<file path="config.mk">
export PLATFORM = ihp-sg13g2
export DESIGN_NAME = mbist_addr_seq
export DESIGN_NICKNAME = d
export VERILOG_FILES = /design/src/rtl/mbist_pkg.sv /design/src/rtl/mbist_bound_cnt.sv /design/src/rtl/mbist_addr_seq.sv
export SDC_FILE = /design/constraint.sdc
export NUM_CORES = 1
export LEC_CHECK = 0
export ABC_AREA = 1
export BUFFER_PORTS_ARGS = -buffer_cell sg13g2_buf_2
export CORE_AREA = 18 18 99 102
export CTS_CLUSTER_DIAMETER = 50
export DETAILED_ROUTE_END_ITERATION = 16
export DIE_AREA = 0 0 117 120
export GPL_TIMING_DRIVEN = 0
export HOLD_SLACK_MARGIN = 0.08
export PLACE_DENSITY = 0.81
export SKIP_CTS_REPAIR_TIMING = 1
export SLEW_MARGIN = 20
export SYNTH_ARGS = -nofsm -noshare
export SYNTH_HDL_FRONTEND = slang
export SYNTH_SLANG_ARGS = --single-unit
</file>
<file path="constraint.sdc">
create_clock -name clk -period 2.4 [get_ports clk]
set_input_delay 0.48 -clock clk [delete_from_list [all_inputs] [get_ports clk]]
set_output_delay 0.48 -clock clk [all_outputs]
set_load 0.01 [all_outputs]
</file>
<file path="src/rtl/mbist_pkg.sv">
// Shared constants for the MBIST address sequencer: FSM encoding, direction/order
// codes and the captured pass configuration.
package mbist_pkg;

    localparam logic [0:0] STATE_IDLE = 1'b0;
    localparam logic [0:0] STATE_RUN  = 1'b1;

    localparam logic UP       = 1'b0;
    localparam logic DOWN     = 1'b1;
    localparam logic COL_FAST = 1'b0;
    localparam logic ROW_FAST = 1'b1;

    typedef struct packed {
        logic dir;
        logic order;
        logic cmpl;
    } mode_t;

endpackage

</file>
<file path="src/rtl/mbist_bound_cnt.sv">
// Up/down counter confined to an inclusive [lo, hi] window that reloads on wrap.
// wrap flags that the next step would cross the end bound for the current direction.
module mbist_bound_cnt
    import mbist_pkg::*;
#(
    parameter int W = 4
) (
    input  logic         clk,
    input  logic         rst_n,
    input  logic [W-1:0] lo,
    input  logic [W-1:0] hi,
    input  logic         dir,
    input  logic         load,
    input  logic         step,
    output logic [W-1:0] value,
    output logic         wrap
);

    localparam logic [W-1:0] ONE = W'(1);

    // wrap depends only on the current value, so the axis mux in the parent stays loop-free
    assign wrap = (dir == DOWN) ? (value == lo) : (value == hi);

    always_ff @(posedge clk or negedge rst_n) begin
        if (!rst_n) begin
            value <= '0;
        end else if (load) begin
            value <= (dir == DOWN) ? hi : lo;
        end else if (step) begin
            if (wrap) begin
                value <= (dir == DOWN) ? hi : lo;
            end else if (dir == DOWN) begin
                value <= value - ONE;
            end else begin
                value <= value + ONE;
            end
        end
    end

endmodule

</file>
<file path="src/rtl/mbist_addr_seq.sv">
// MBIST address sequencer: walks a {row, col} window in either direction and order,
// with an optional true/complement address pair per location.
module mbist_addr_seq
    import mbist_pkg::*;
#(
    parameter int ROW_W = 4,
    parameter int COL_W = 4
) (
    input  logic                   clk,
    input  logic                   rst_n,
    input  logic                   start,
    input  logic                   adv,
    input  logic                   dir,
    input  logic                   order,
    input  logic                   cmpl,
    input  logic [ROW_W-1:0]       row_lo,
    input  logic [ROW_W-1:0]       row_hi,
    output logic [ROW_W+COL_W-1:0] addr,
    output logic                   busy,
    output logic                   first,
    output logic                   last,
    output logic                   done,
    output logic                   cfg_err,
    output logic                   bg
);

    localparam logic [COL_W-1:0] COL_MAX = '1;
    localparam logic [COL_W-1:0] COL_MIN = '0;

    logic [0:0]       state_q;
    mode_t            mode_q;
    logic [ROW_W-1:0] lo_q;
    logic [ROW_W-1:0] hi_q;
    logic             phase_q;
    logic             done_q;
    logic             cfg_err_q;

    logic [ROW_W-1:0] row;
    logic [COL_W-1:0] col;
    logic             row_wrap;
    logic             col_wrap;
    logic             row_step;
    logic             col_step;
    logic             fast_step;
    logic             run;
    logic             cfg_bad;
    logic             load;
    logic             adv_run;
    logic             cnt_dir;
    logic [ROW_W-1:0] cnt_lo;
    logic [ROW_W-1:0] cnt_hi;
    logic [ROW_W-1:0] term_row;
    logic [COL_W-1:0] term_col;
    logic [ROW_W-1:0] first_row;
    logic [COL_W-1:0] first_col;

    assign run     = (state_q == STATE_RUN);
    assign cfg_bad = (row_lo > row_hi);
    assign load    = start && !cfg_bad;
    assign adv_run = run && adv && !start;

    // On the start cycle the counters load from the incoming configuration
    assign cnt_dir = start ? dir    : mode_q.dir;
    assign cnt_lo  = start ? row_lo : lo_q;
    assign cnt_hi  = start ? row_hi : hi_q;

    assign term_row  = (mode_q.dir == DOWN) ? lo_q    : hi_q;
    assign term_col  = (mode_q.dir == DOWN) ? COL_MIN : COL_MAX;
    assign first_row = (mode_q.dir == DOWN) ? hi_q    : lo_q;
    assign first_col = (mode_q.dir == DOWN) ? COL_MAX : COL_MIN;

    assign last  = run && (row == term_row) && (col == term_col) && (!mode_q.cmpl || phase_q);
    assign first = run && !phase_q && (row == first_row) && (col == first_col);

    // Counters freeze on the terminal address so addr holds once the pass ends
    assign fast_step = adv_run && !last && (!mode_q.cmpl || phase_q);
    assign row_step  = (mode_q.order == ROW_FAST) ? fast_step : (fast_step && col_wrap);
    assign col_step  = (mode_q.order == ROW_FAST) ? (fast_step && row_wrap) : fast_step;

    mbist_bound_cnt #(.W(ROW_W)) u_row_cnt (
        .clk   (clk),
        .rst_n (rst_n),
        .lo    (cnt_lo),
        .hi    (cnt_hi),
        .dir   (cnt_dir),
        .load  (load),
        .step  (row_step),
        .value (row),
        .wrap  (row_wrap)
    );

    mbist_bound_cnt #(.W(COL_W)) u_col_cnt (
        .clk   (clk),
        .rst_n (rst_n),
        .lo    (COL_MIN),
        .hi    (COL_MAX),
        .dir   (cnt_dir),
        .load  (load),
        .step  (col_step),
        .value (col),
        .wrap  (col_wrap)
    );

    always_ff @(posedge clk or negedge rst_n) begin
        if (!rst_n) begin
            state_q   <= STATE_IDLE;
            mode_q    <= '0;
            lo_q      <= '0;
            hi_q      <= '0;
            phase_q   <= 1'b0;
            done_q    <= 1'b0;
            cfg_err_q <= 1'b0;
        end else begin
            done_q <= 1'b0;
            if (start) begin
                cfg_err_q <= cfg_bad;
                if (cfg_bad) begin
                    state_q <= STATE_IDLE;
                end else begin
                    state_q <= STATE_RUN;
                    mode_q  <= '{dir: dir, order: order, cmpl: cmpl};
                    lo_q    <= row_lo;
                    hi_q    <= row_hi;
                    phase_q <= 1'b0;
                end
            end else if (adv_run) begin
                if (last) begin
                    state_q <= STATE_IDLE;
                    done_q  <= 1'b1;
                end else if (mode_q.cmpl) begin
                    phase_q <= ~phase_q;
                end
            end
        end
    end

    assign addr    = phase_q ? ~{row, col} : {row, col};
    assign busy    = run;
    assign done    = done_q;
    assign cfg_err = cfg_err_q;
    assign bg      = row[0] ^ col[0];

endmodule

</file>
==> impl_results.md, run 1 <==
- Fraction of layout cells with a size suffix above 1: 0.167
- Crit path from: mode_q[2]
- End point of the critical path: first
- Total power: 1.76 mW
- Clock buffer count from CTS: 5
- Chip width: 117 um
- Area fraction of the dominant cell type after synthesis: 0.294
- Pleak: 152 nW
- Final hold slack: 0.307 ns
- Mapped Nets: 337
- Crit path max fanout: 8
- CTS Buffer Depth: 2
- Register area share after synthesis: 0.294
- CTS HTree Levels: 2
- Worst slew pin tran: approximately 0.24 ns
- Max stage delay on crit path: around 0.22 ns
- Final #Nets: 387
- Die Ht: between 100 and 150 um
- Die Footprint: 14,000 um2
- Routed WL: 7.57 mm
- Area grow syn2layout: 11.5%
- Critical path class: reg2out
- Crit path DAT: 1.71 ns
- CP startpoint kind: flip-flop
- Detailed Place HPWL: 6.29 mm
- Fillcell total: 364
- Worst Hold Depth: 2
- CTS tree: done
- Initial antenna violation count: 0
- # Taps: 0
- Max-slew violations: 0
- Worst R2R Setup Slack: 0.58 ns
- Unrepaired setup endpoints after global routing: false
- Setup TNS: 0 ns
- F_max: 456 MHz
- CP Capture Type: output pin
- Crit path depth: 11
- RR Endpoint: u_row_cnt.value[0]
- R2R cell count: 13
- Synth Flop Type: dfrbpq_1
- Combinational share of power: 0.491
- Metal3 Wirelength: roughly 3.2 mm
- Sw Pwr: ~0.63 mW
- Min-delay worst type: reg2reg
- Metal4 wire len: 553 um
- Clock Pin Slew Worst Setup and Hold Paths: 0.04 ns
- Critical Path RT: ~1.9 ns
- Port Buf Inserts: 28
- Grt total ovfl: 0
- Sequential power share: 0.418
- Sw Ratio: 0.360
- Starting Density: 0.599
- Vias after detailed routing: 2,137
- Crit-path cells: buf_16 > buf_2 > buf_16 > buf_1 > nand2_1 > o21ai_1 > xnor2_1 > nor4_1 > nand4_1 > nor3_1 > buf_2
- Core area: 6400 um2
- Synth top area cells: dfrbpq_1, nand2_1, nand3_1, o21ai_1, xor2_1
- Yosys warns: 1
- Library cells used by synthesis: 30
- Skew-Pair Late Insertion Delay: 0.19 ns
- Cells after synthesis: 322
- Worst vdd ir: 3.52 mV
- Drt initial violations: 166
- Cell area after synthesis: 3840 um2
- Post-route ant nets: 0
- Hold Fails Final Rpt: 0
- GRT Overall Usage: 0.0798
- Final worst-path cycle share: 0.914
- Syn_area_per_cell: around 12 um2
- Num Clock Sinks: 23
- N_diodes: 0
- Metal2 wire length: 3.82 mm
- Finish-stage setup viols: 0
- Status: finished clean
- Largest net degree at the start of global routing: 9
- Crit-path slowest cell: dfrbpq_1
- Vias in the first global route: around 2,200
- Max_cap viols: 0
- Root buffer cell: buf_4
- Share of total power in the clock network: 0.092
- FP Rows: 21
- Max-Slew Margin vs Limit: 0.905
- Vias/cell: 5.76
- PwrDens: 410 nW/um2
- Crit path time final: 2.19 ns
- Max-fanout violation count: 0
- P_int: 1.12 mW
- Critical path's top delay family: buffers and inverters
- RR Startpoint: mode_q[2]
- Final Skew: 0.00411 ns
- DRC: 0
- Yosys reg bits: 23
- Io pins: 29
- WL/cell: 20.4 um
- First-pass GRT wire length: roughly 13 mm
- Worst path bufs/invs: 5
- First-pass detailed-route iteration total: 4
- Leading area contributor after synthesis: dfrbpq_1
- Final RePlAce weighted congestion: 0.517
## logic make-up after synthesis
| kind of cell | Yosys count | share of synthesized area |
|---|---|---|
| AO/OA/AOI/OAI | 34 | 0.0828 |
| XOR/XNOR | 25 | 0.0946 |
| buffers and inverters | 46 | 0.114 |
| flip-flops | 23 | 0.294 |
| multiplexers | 2 | 0.00946 |
| AND/OR/NAND/NOR | 192 | 0.405 |
## cell usage in the layout, fill, tap and decap left out, drive strengths merged
cell type	n
inv	36
buf	59
nor4	2
nor3	3
nand2	126
nor2b	5
xnor2	12
and2	2
nor2	20
nand3	27
nand2b	5
dfrbpq	23
a21oi	10
xor2	13
nand4	2
mux2	2
o21ai	22
a22oi	2
## synthesized netlist by cell type, types with 2 or more instances
library cell	instances
a21oi_1	9
a22oi_1	2
and2_1	2
buf_1	3
buf_16	2
buf_8	4
dfrbpq_1	23
inv_1	32
inv_2	2
mux2_1	2
nand2_1	114
nand2_2	12
nand2b_1	4
nand3_1	27
nand4_1	2
nor2_1	20
nor2b_1	4
nor3_1	2
o21ai_1	22
xnor2_1	12
xor2_1	13
## layout make-up
class | instances | area (um2) | area share
clock buffers | 5 | 72.6 | 0.0170
plain buffers | 11 | 230 | 0.0539
multi-input cells | 253 | 2270 | 0.531
flip-flops and latches | 23 | 1130 | 0.263
inverters | 35 | 207 | 0.0483
clock inverters | 1 | 5.44 | 0.00127
repair buffers | 43 | 365 | 0.0852
## flip-flops by register name, summed over array words and instances (netlist names)
name and cells:
mode_q 3, cfg_err 1, hi_q 4, done 1, u_col_cnt.value 4, u_row_cnt.value 4, phase_q 1, lo_q 4
busy 1
## routing by layer
| layer | up-vias | global-route usage | part of all wire |
|---|---|---|---|
| Metal4 | 3 | 0.00488 | 0.073 |
| Metal2 | 935 | 0.212 | 0.50 |
| Metal5 | - | 0 | 0.0046 |
| Metal3 | 78 | 0.117 | 0.42 |
| Metal1 | 1121 | - | - |
## power groups by stage
stage	combinational [mW]	sequential [mW]	clock [mW]
2_1_floorplan	0.639	0.715	0
3_3_place_gp	0.824	0.740	0
3_5_place_dp	0.859	0.741	0
4_1_cts	0.863	0.735	0.166
5_1_grt	0.960	0.746	0.184
6_report	0.861	0.733	0.161
## worst min-delay path by stage
stage            start       to  slack, ns
5_1_grt        cfg_err  cfg_err       0.33
6_report       hi_q[2]  hi_q[2]       0.31
2_1_floorplan  hi_q[2]  hi_q[2]       0.28
3_5_place_dp   hi_q[2]  hi_q[2]       0.30
4_1_cts        hi_q[2]  hi_q[2]       0.31
3_3_place_gp   cfg_err  cfg_err       0.29
## worst min-delay path: cells and delay by family (launching register included)
kind / cells / cell delay, ns
flops: 1 / 0.19
compound gates: 1 / 0.04
simple gates: 1 / 0.05
## metrics by stage
| step | std cells | area (um2) | util | setup slack [ns] |
|---|---|---|---|---|
| finish | 371 | 4280 | 0.668 | 0.207 |
| CTS | 371 | 4280 | 0.668 | 0.0719 |
| detailed placement | 365 | 4200 | 0.656 | 0.300 |
| global placement | 350 | 4090 | 0.639 | 0.702 |
| floorplan | 322 | 3840 | - | 0.998 |
| global route | 371 | 4280 | 0.668 | 0.0386 |
No activity file was read; power rests on OpenSTA's default activity.
==> run 2, diff against run 1 <==
PLACE_DENSITY = 0.9   (was 0.81)
==> run 2 against run 1 <==
Compared with the run above:
- sequential share of layout area stayed put
- final area stayed put
- cell count stayed put
- setup slack better by 0.015 ns
- largest cell class unchanged
- highest routed layer is now Metal4
==> impl_results.md, run 2 (same netlist as run 1, synthesis figures left out) <==
- Root buffer cell: buf_4
- Share of total power in the clock network: 0.094 (+0.002)
- Clock Pin Slew Worst Setup and Hold Paths: 0.04 ns (about the same)
- Sw Pwr: 0.646 mW (+2.3%)
- Starting Density: 0.599 (unchanged)
- Crit-path slowest cell: dfrbpq_1
- WL/cell: 20.8 um (+1.7%)
- CP startpoint kind: flip-flop
- Final RePlAce weighted congestion: 0.530 (+2.4%)
- Worst Hold End: cfg_err
- Critical path class: reg2out
- Commonest non-fill, non-tap cell in the layout: nand2_1
- Status: finished clean
- Max-Slew Margin vs Limit: 0.900 (-0.00583)
- Drt initial violations: 149 (-10%)
- Most frequent cells in the layout: nand2_1, inv_1, buf_2
- Worst Hold Depth: 2 (unchanged)
- Placed Cells: 365 (unchanged)
- PwrDens: 414 nW/um2 (+0.82%)
- CTS tree: done
- Post-route ant nets: 0 (unchanged)
- Port Buf Inserts: 28 (unchanged)
- Vias in the first global route: 2,036 (-5.7%)
- Worst R2R Setup Slack: 0.60 ns (+0.02 ns)
- Non-Filler Instances: 371 (unchanged)
- Setup TNS: 0 ns (unchanged)
- Sequential power share: 0.416 (-0.002)
- Vias after detailed routing: 2,107 (-1.4%)
- DRC: 0 (unchanged)
- Placed cell areas: 4200 um2 (unchanged)
- Worst slew pin tran: 0.252 ns (+0.0146 ns)
- First-pass detailed-route iteration total: 4 (unchanged)
- Combinational share of power: 0.490 (about the same)
- R2R cell count: 13 (unchanged)
- RR Startpoint: mode_q[2]
- Crit-path cells: buf_16 > buf_2 > buf_16 > buf_1 > nand2_1 > o21ai_1 > xnor2_1 > nor4_1 > nand4_1 > nor3_1 > buf_2
- Min-delay worst type: reg2reg
- Post-route core utilization: 0.668 (unchanged)
- CTS Buffer Depth: 2 (unchanged)
- Hold Fails Final Rpt: 0 (unchanged)
- Die Ht: 120 um (unchanged)
- Max-slew violations: 0 (unchanged)
- N_diodes: 0 (unchanged)
- Core area: 6400 um2 (unchanged)
- Crit path DAT: 1.70 ns (about the same)
- First-pass GRT wire length: 12.3 mm (-2.6%)
- Pleak: 152 nW (+0.26%)
- Crit path max fanout: 8 (unchanged)
- Max-fanout violation count: 0 (unchanged)
- GRT Overall Usage: 0.0770 (-0.00272)
- Clock buffer count from CTS: 5 (unchanged)
- RR Endpoint: u_col_cnt.value[3]
- P_int: 1.12 mW (about the same)
- Chip width: 117 um (unchanged)
- Num Clock Sinks: 23 (unchanged)
- Detailed Place HPWL: 6.14 mm (-2.3%)
- CTS HTree Levels: 2 (unchanged)
- Post-route cell area: 4280 um2 (unchanged)
- Io pins: 29 (unchanged)
- HP Start: cfg_err
- Fillcell total: 363 (-0.27%)
- Grt total ovfl: 0 (unchanged)
- Unrepaired setup endpoints after global routing: false
- Skew-Pair Late Insertion Delay: 0.20 ns (about the same)
- Critical Path RT: 1.92 ns (about the same)
- Final #Nets: 387 (unchanged)
- FP Rows: 21 (unchanged)
- Fraction of layout cells with a size suffix above 1: 0.167 (unchanged)
- Final Skew: 0.00833 ns (+0.00422 ns)
- Final worst-path cycle share: 0.907 (-0.00643)
- Crit path time final: 2.18 ns (-0.0154 ns)
- Max_cap viols: 0 (unchanged)
- Die Footprint: 14,000 um2 (unchanged)
- Initial antenna violation count: 0 (unchanged)
- Finish-stage setup viols: 0 (unchanged)
- CP Capture Type: output pin
- Routed WL: 7.70 mm (+1.7%)
- F_max: 459 MHz (+0.71%)
- Area grow syn2layout: 11.5% (unchanged)
- Largest net degree at the start of global routing: 9 (unchanged)
- Sw Ratio: 0.365 (+0.00539)
- Vias/cell: 5.68 (-1.4%)
- # Taps: 0 (unchanged)
- Max stage delay on crit path: 0.22 ns (about the same)
- Worst vdd ir: 5.74 mV (+63%)
==> run 2: cell counts in the layout (fill, tap and decap cells not counted) <==
No cell type changed its count.
==> run 2: worst max-delay path: cells and delay by family (launching register included) <==
family / cells / cell delay [ns]
buffers and inverters: 5 / 0.67
AND/OR/NAND/NOR: 4 / 0.46
flip-flops: 1 / 0.22
XOR/XNOR: 1 / 0.09
AO/OA/AOI/OAI: 1 / 0.07
==> run 2: how the worst max path moves through the flow <==
stage	startpoint	endpoint	slack [ns]	cells past startpoint
finish	mode_q[2]	first	0.22	11
global route	mode_q[2]	first	0.01	11
CTS	mode_q[2]	first	0.05	10
detailed placement	mode_q[2]	first	0.29	10
global placement	row_lo[0]	u_row_cnt.value[3]	0.69	10
floorplan	start	u_col_cnt.value[3]	1.0	13
==> run 2: per-layer routing <==
| layer | wire length [um] | share of wire | GRT usage | vias up |
|---|---|---|---|---|
| Metal5 | 0 | 0 | 0 | - |
| Metal4 | 520 | 0.068 | 0.00349 | 0 |
| Metal3 | 3330 | 0.43 | 0.117 | 84 |
| Metal2 | 3850 | 0.50 | 0.200 | 901 |
| Metal1 | - | - | - | 1122 |
==> run 2: power by group through the flow <==
stage	Sequential (mW)	Combinational [mW]	Clock, mW
2_1_floorplan	0.715	0.639	0
3_3_place_gp	0.738	0.819	0
3_5_place_dp	0.740	0.855	0
4_1_cts	0.734	0.863	0.173
5_1_grt	0.744	0.962	0.187
6_report	0.735	0.867	0.167
==> run 2: cell type report <==
cell class | instances | area, um2 | share of cell area
Multi-Input combinational cell | 253 | 2270 | 0.531
Sequential cell | 23 | 1130 | 0.263
Inverter | 35 | 207 | 0.0483
Buffer | 11 | 230 | 0.0539
Timing Repair Buffer | 43 | 365 | 0.0852
Clock buffer | 5 | 72.6 | 0.0170
Clock inverter | 1 | 5.44 | 0.00127
==> run 2: metrics by stage <==
| stage | power [mW] | hold slack, ns | setup slack (ns) |
|---|---|---|---|
| floorplan | 1.35 | 0.278 | 0.998 |
| global placement | 1.56 | 0.286 | 0.691 |
| detailed placement | 1.60 | 0.298 | 0.285 |
| CTS | 1.77 | 0.311 | 0.0537 |
| global route | 1.89 | 0.325 | 0.00954 |
| finish | 1.77 | 0.306 | 0.223 |
==> run 3, diff against run 2 <==
GPL_ROUTABILITY_DRIVEN = 0   (was not set)
RECOVER_POWER = 50   (was not set)
==> run 3 against run 2 <==
Compared with the run above:
- utilization down 0.17 points
- sequential share of layout area up 0.067 points
- critical endpoint unchanged
- hold slack lost 0.0020 ns
- wire length about the same
==> impl_results.md, run 3 (same netlist as run 1, synthesis figures left out) <==
- N_diodes: 0 (unchanged)
- Crit path DAT: 1.69 ns (about the same)
- Hold Fails Final Rpt: 0 (unchanged)
- Starting Density: 0.599 (unchanged)
- Most frequent cells in the layout: nand2_1, inv_1, nand3_1
- Max-Slew Margin vs Limit: 0.900 (about the same)
- Sw Pwr: 0.644 mW (-0.44%)
- Final hold slack: 0.304 ns (-0.00197 ns)
- Root buffer cell: buf_4
- Sw Ratio: 0.366 (+0.000732)
- DRC: 0 (unchanged)
- First-pass GRT wire length: 12.3 mm (unchanged)
- Final Skew: 0.00806 ns (-0.000273 ns)
- Finish-stage setup viols: 0 (unchanged)
- Commonest non-fill, non-tap cell in the layout: nand2_1
- CTS tree: done
- Clock Pin Slew Worst Setup and Hold Paths: 0.04 ns (about the same)
- Crit path max fanout: 8 (unchanged)
- Max_cap viols: 0 (unchanged)
- First-pass detailed-route iteration total: 4 (unchanged)
- Area grow syn2layout: 11.3%
- Final worst-path cycle share: 0.904 (-0.00341)
- CTS Buffer Depth: 2 (unchanged)
- Share of total power in the clock network: 0.095 (about the same)
- Max-slew violations: 0 (unchanged)
- P_int: 1.11 mW (-0.75%)
- GRT Overall Usage: 0.0770 (unchanged)
- Fraction of layout cells with a size suffix above 1: 0.151 (-0.0162)
- Skew-Pair Late Insertion Delay: 0.20 ns (about the same)
- Vias after detailed routing: 2,122 (+0.71%)
- Combinational share of power: 0.488 (-0.002)
- HP Start: cfg_err
- Worst slack, placed: 0.285 ns (unchanged)
- Post-route cell area: 4270 um2 (-0.25%)
- FP Rows: 21 (unchanged)
- Routed WL: 7.71 mm (about the same)
- CP Capture Type: output pin
- Initial antenna violation count: 0 (unchanged)
- Die Ht: 120 um (unchanged)
- Clock buffer count from CTS: 5 (unchanged)
- Core area: 6400 um2 (unchanged)
- Min-delay worst type: reg2reg
- F_max: 461 MHz (+0.38%)
- Sequential power share: 0.418 (+0.002)
- RR Startpoint: mode_q[2]
- Pleak: 152 nW (about the same)
- Placed cell areas: 4200 um2 (unchanged)
- Critical Path RT: 1.92 ns (about the same)
- Post-route ant nets: 0 (unchanged)
- WL/cell: 20.8 um (about the same)
- Detailed Place HPWL: 6.14 mm (unchanged)
- Vias/cell: 5.72 (+0.71%)
- # Taps: 0 (unchanged)
- Setup TNS: 0 ns (unchanged)
- PwrDens: 412 nW/um2 (-0.38%)
- Drt initial violations: 122 (-18%)
- Critical path class: reg2out
- Num Clock Sinks: 23 (unchanged)
- Worst setup margin: 0.231 ns (+0.00818 ns)
- Worst vdd ir: 5.80 mV (+1.1%)
- Largest net degree at the start of global routing: 9 (unchanged)
- Port Buf Inserts: 28 (unchanged)
- Crit path time final: 2.17 ns (-0.00818 ns)
- Unrepaired setup endpoints after global routing: false
- Io pins: 29 (unchanged)
- CTS HTree Levels: 2 (unchanged)
- Chip width: 117 um (unchanged)
- CP startpoint kind: flip-flop
- Vias in the first global route: 2,036 (unchanged)
- Final #Nets: 387 (unchanged)
- Worst slew pin tran: 0.252 ns (-0.0000648 ns)
- Die Footprint: 14,000 um2 (unchanged)
- Max-fanout violation count: 0 (unchanged)
- Grt total ovfl: 0 (unchanged)
- Crit path from: mode_q[2]
- Status: finished clean
==> run 3: critical path: stages, from the launching register on <==
cell and delay [ns]:
dfrbpq_1 0.22, buf_16 0.09, buf_2 0.18, buf_16 0.12
buf_1 0.16, nand2_1 0.08, o21ai_1 0.07, xnor2_1 0.09
nor4_1 0.14, nand4_1 0.12, nor3_1 0.12, buf_2 0.12
==> run 3: power by group through the flow <==
stage	Sequential (mW)	Combinational [mW]	Clock, mW
after floorplan	0.715	0.639	0
after global placement	0.738	0.819	0
after detailed placement	0.740	0.855	0
after CTS	0.734	0.863	0.173
after global routing	0.744	0.953	0.187
final	0.734	0.857	0.167
==> run 3: through the flow <==
stage,total power [mW],utilization,std cells
2_1_floorplan,1.35,-,322
4_1_cts,1.77,0.668,371
3_5_place_dp,1.60,0.656,365
6_report,1.76,0.667,371
5_1_grt,1.88,0.667,371
3_3_place_gp,1.56,0.639,350
==> run 3: path summary, 6_finish.rpt <==
| path | to | slack [ns] | cells past startpoint |
|---|---|---|---|
| min reg2reg | cfg_err | 0.30 | 2 |
| max reg2reg | u_col_cnt.value[3] | 0.60 | 13 |
| max in group asynchronous | hi_q[1] | 1.51 | 3 |
| max | first | 0.23 | 11 |
| min | cfg_err | 0.30 | 2 |
| min in group asynchronous | u_row_cnt.value[3] | 0.57 | 2 |
==> run 3: cell type report <==
| class | instances | area, um2 |
|---|---|---|
| buffer | 11 | 230 |
| clock buffer | 5 | 72.6 |
| clock inverter | 1 | 5.44 |
| fill | 365 | 2130 |
| inverter | 35 | 207 |
| multi-input combinational | 253 | 2270 |
| sequential | 23 | 1130 |
| timing repair buffer | 43 | 354 |
==> run 3: routing by layer <==
| layer | GRT usage | up-vias | wire length (um) |
|---|---|---|---|
| Metal1 | - | 1122 | - |
| Metal2 | 0.200 | 901 | 3810 |
| Metal3 | 0.117 | 99 | 3300 |
| Metal4 | 0.00349 | 0 | 600 |
| Metal5 | 0 | - | 0 |
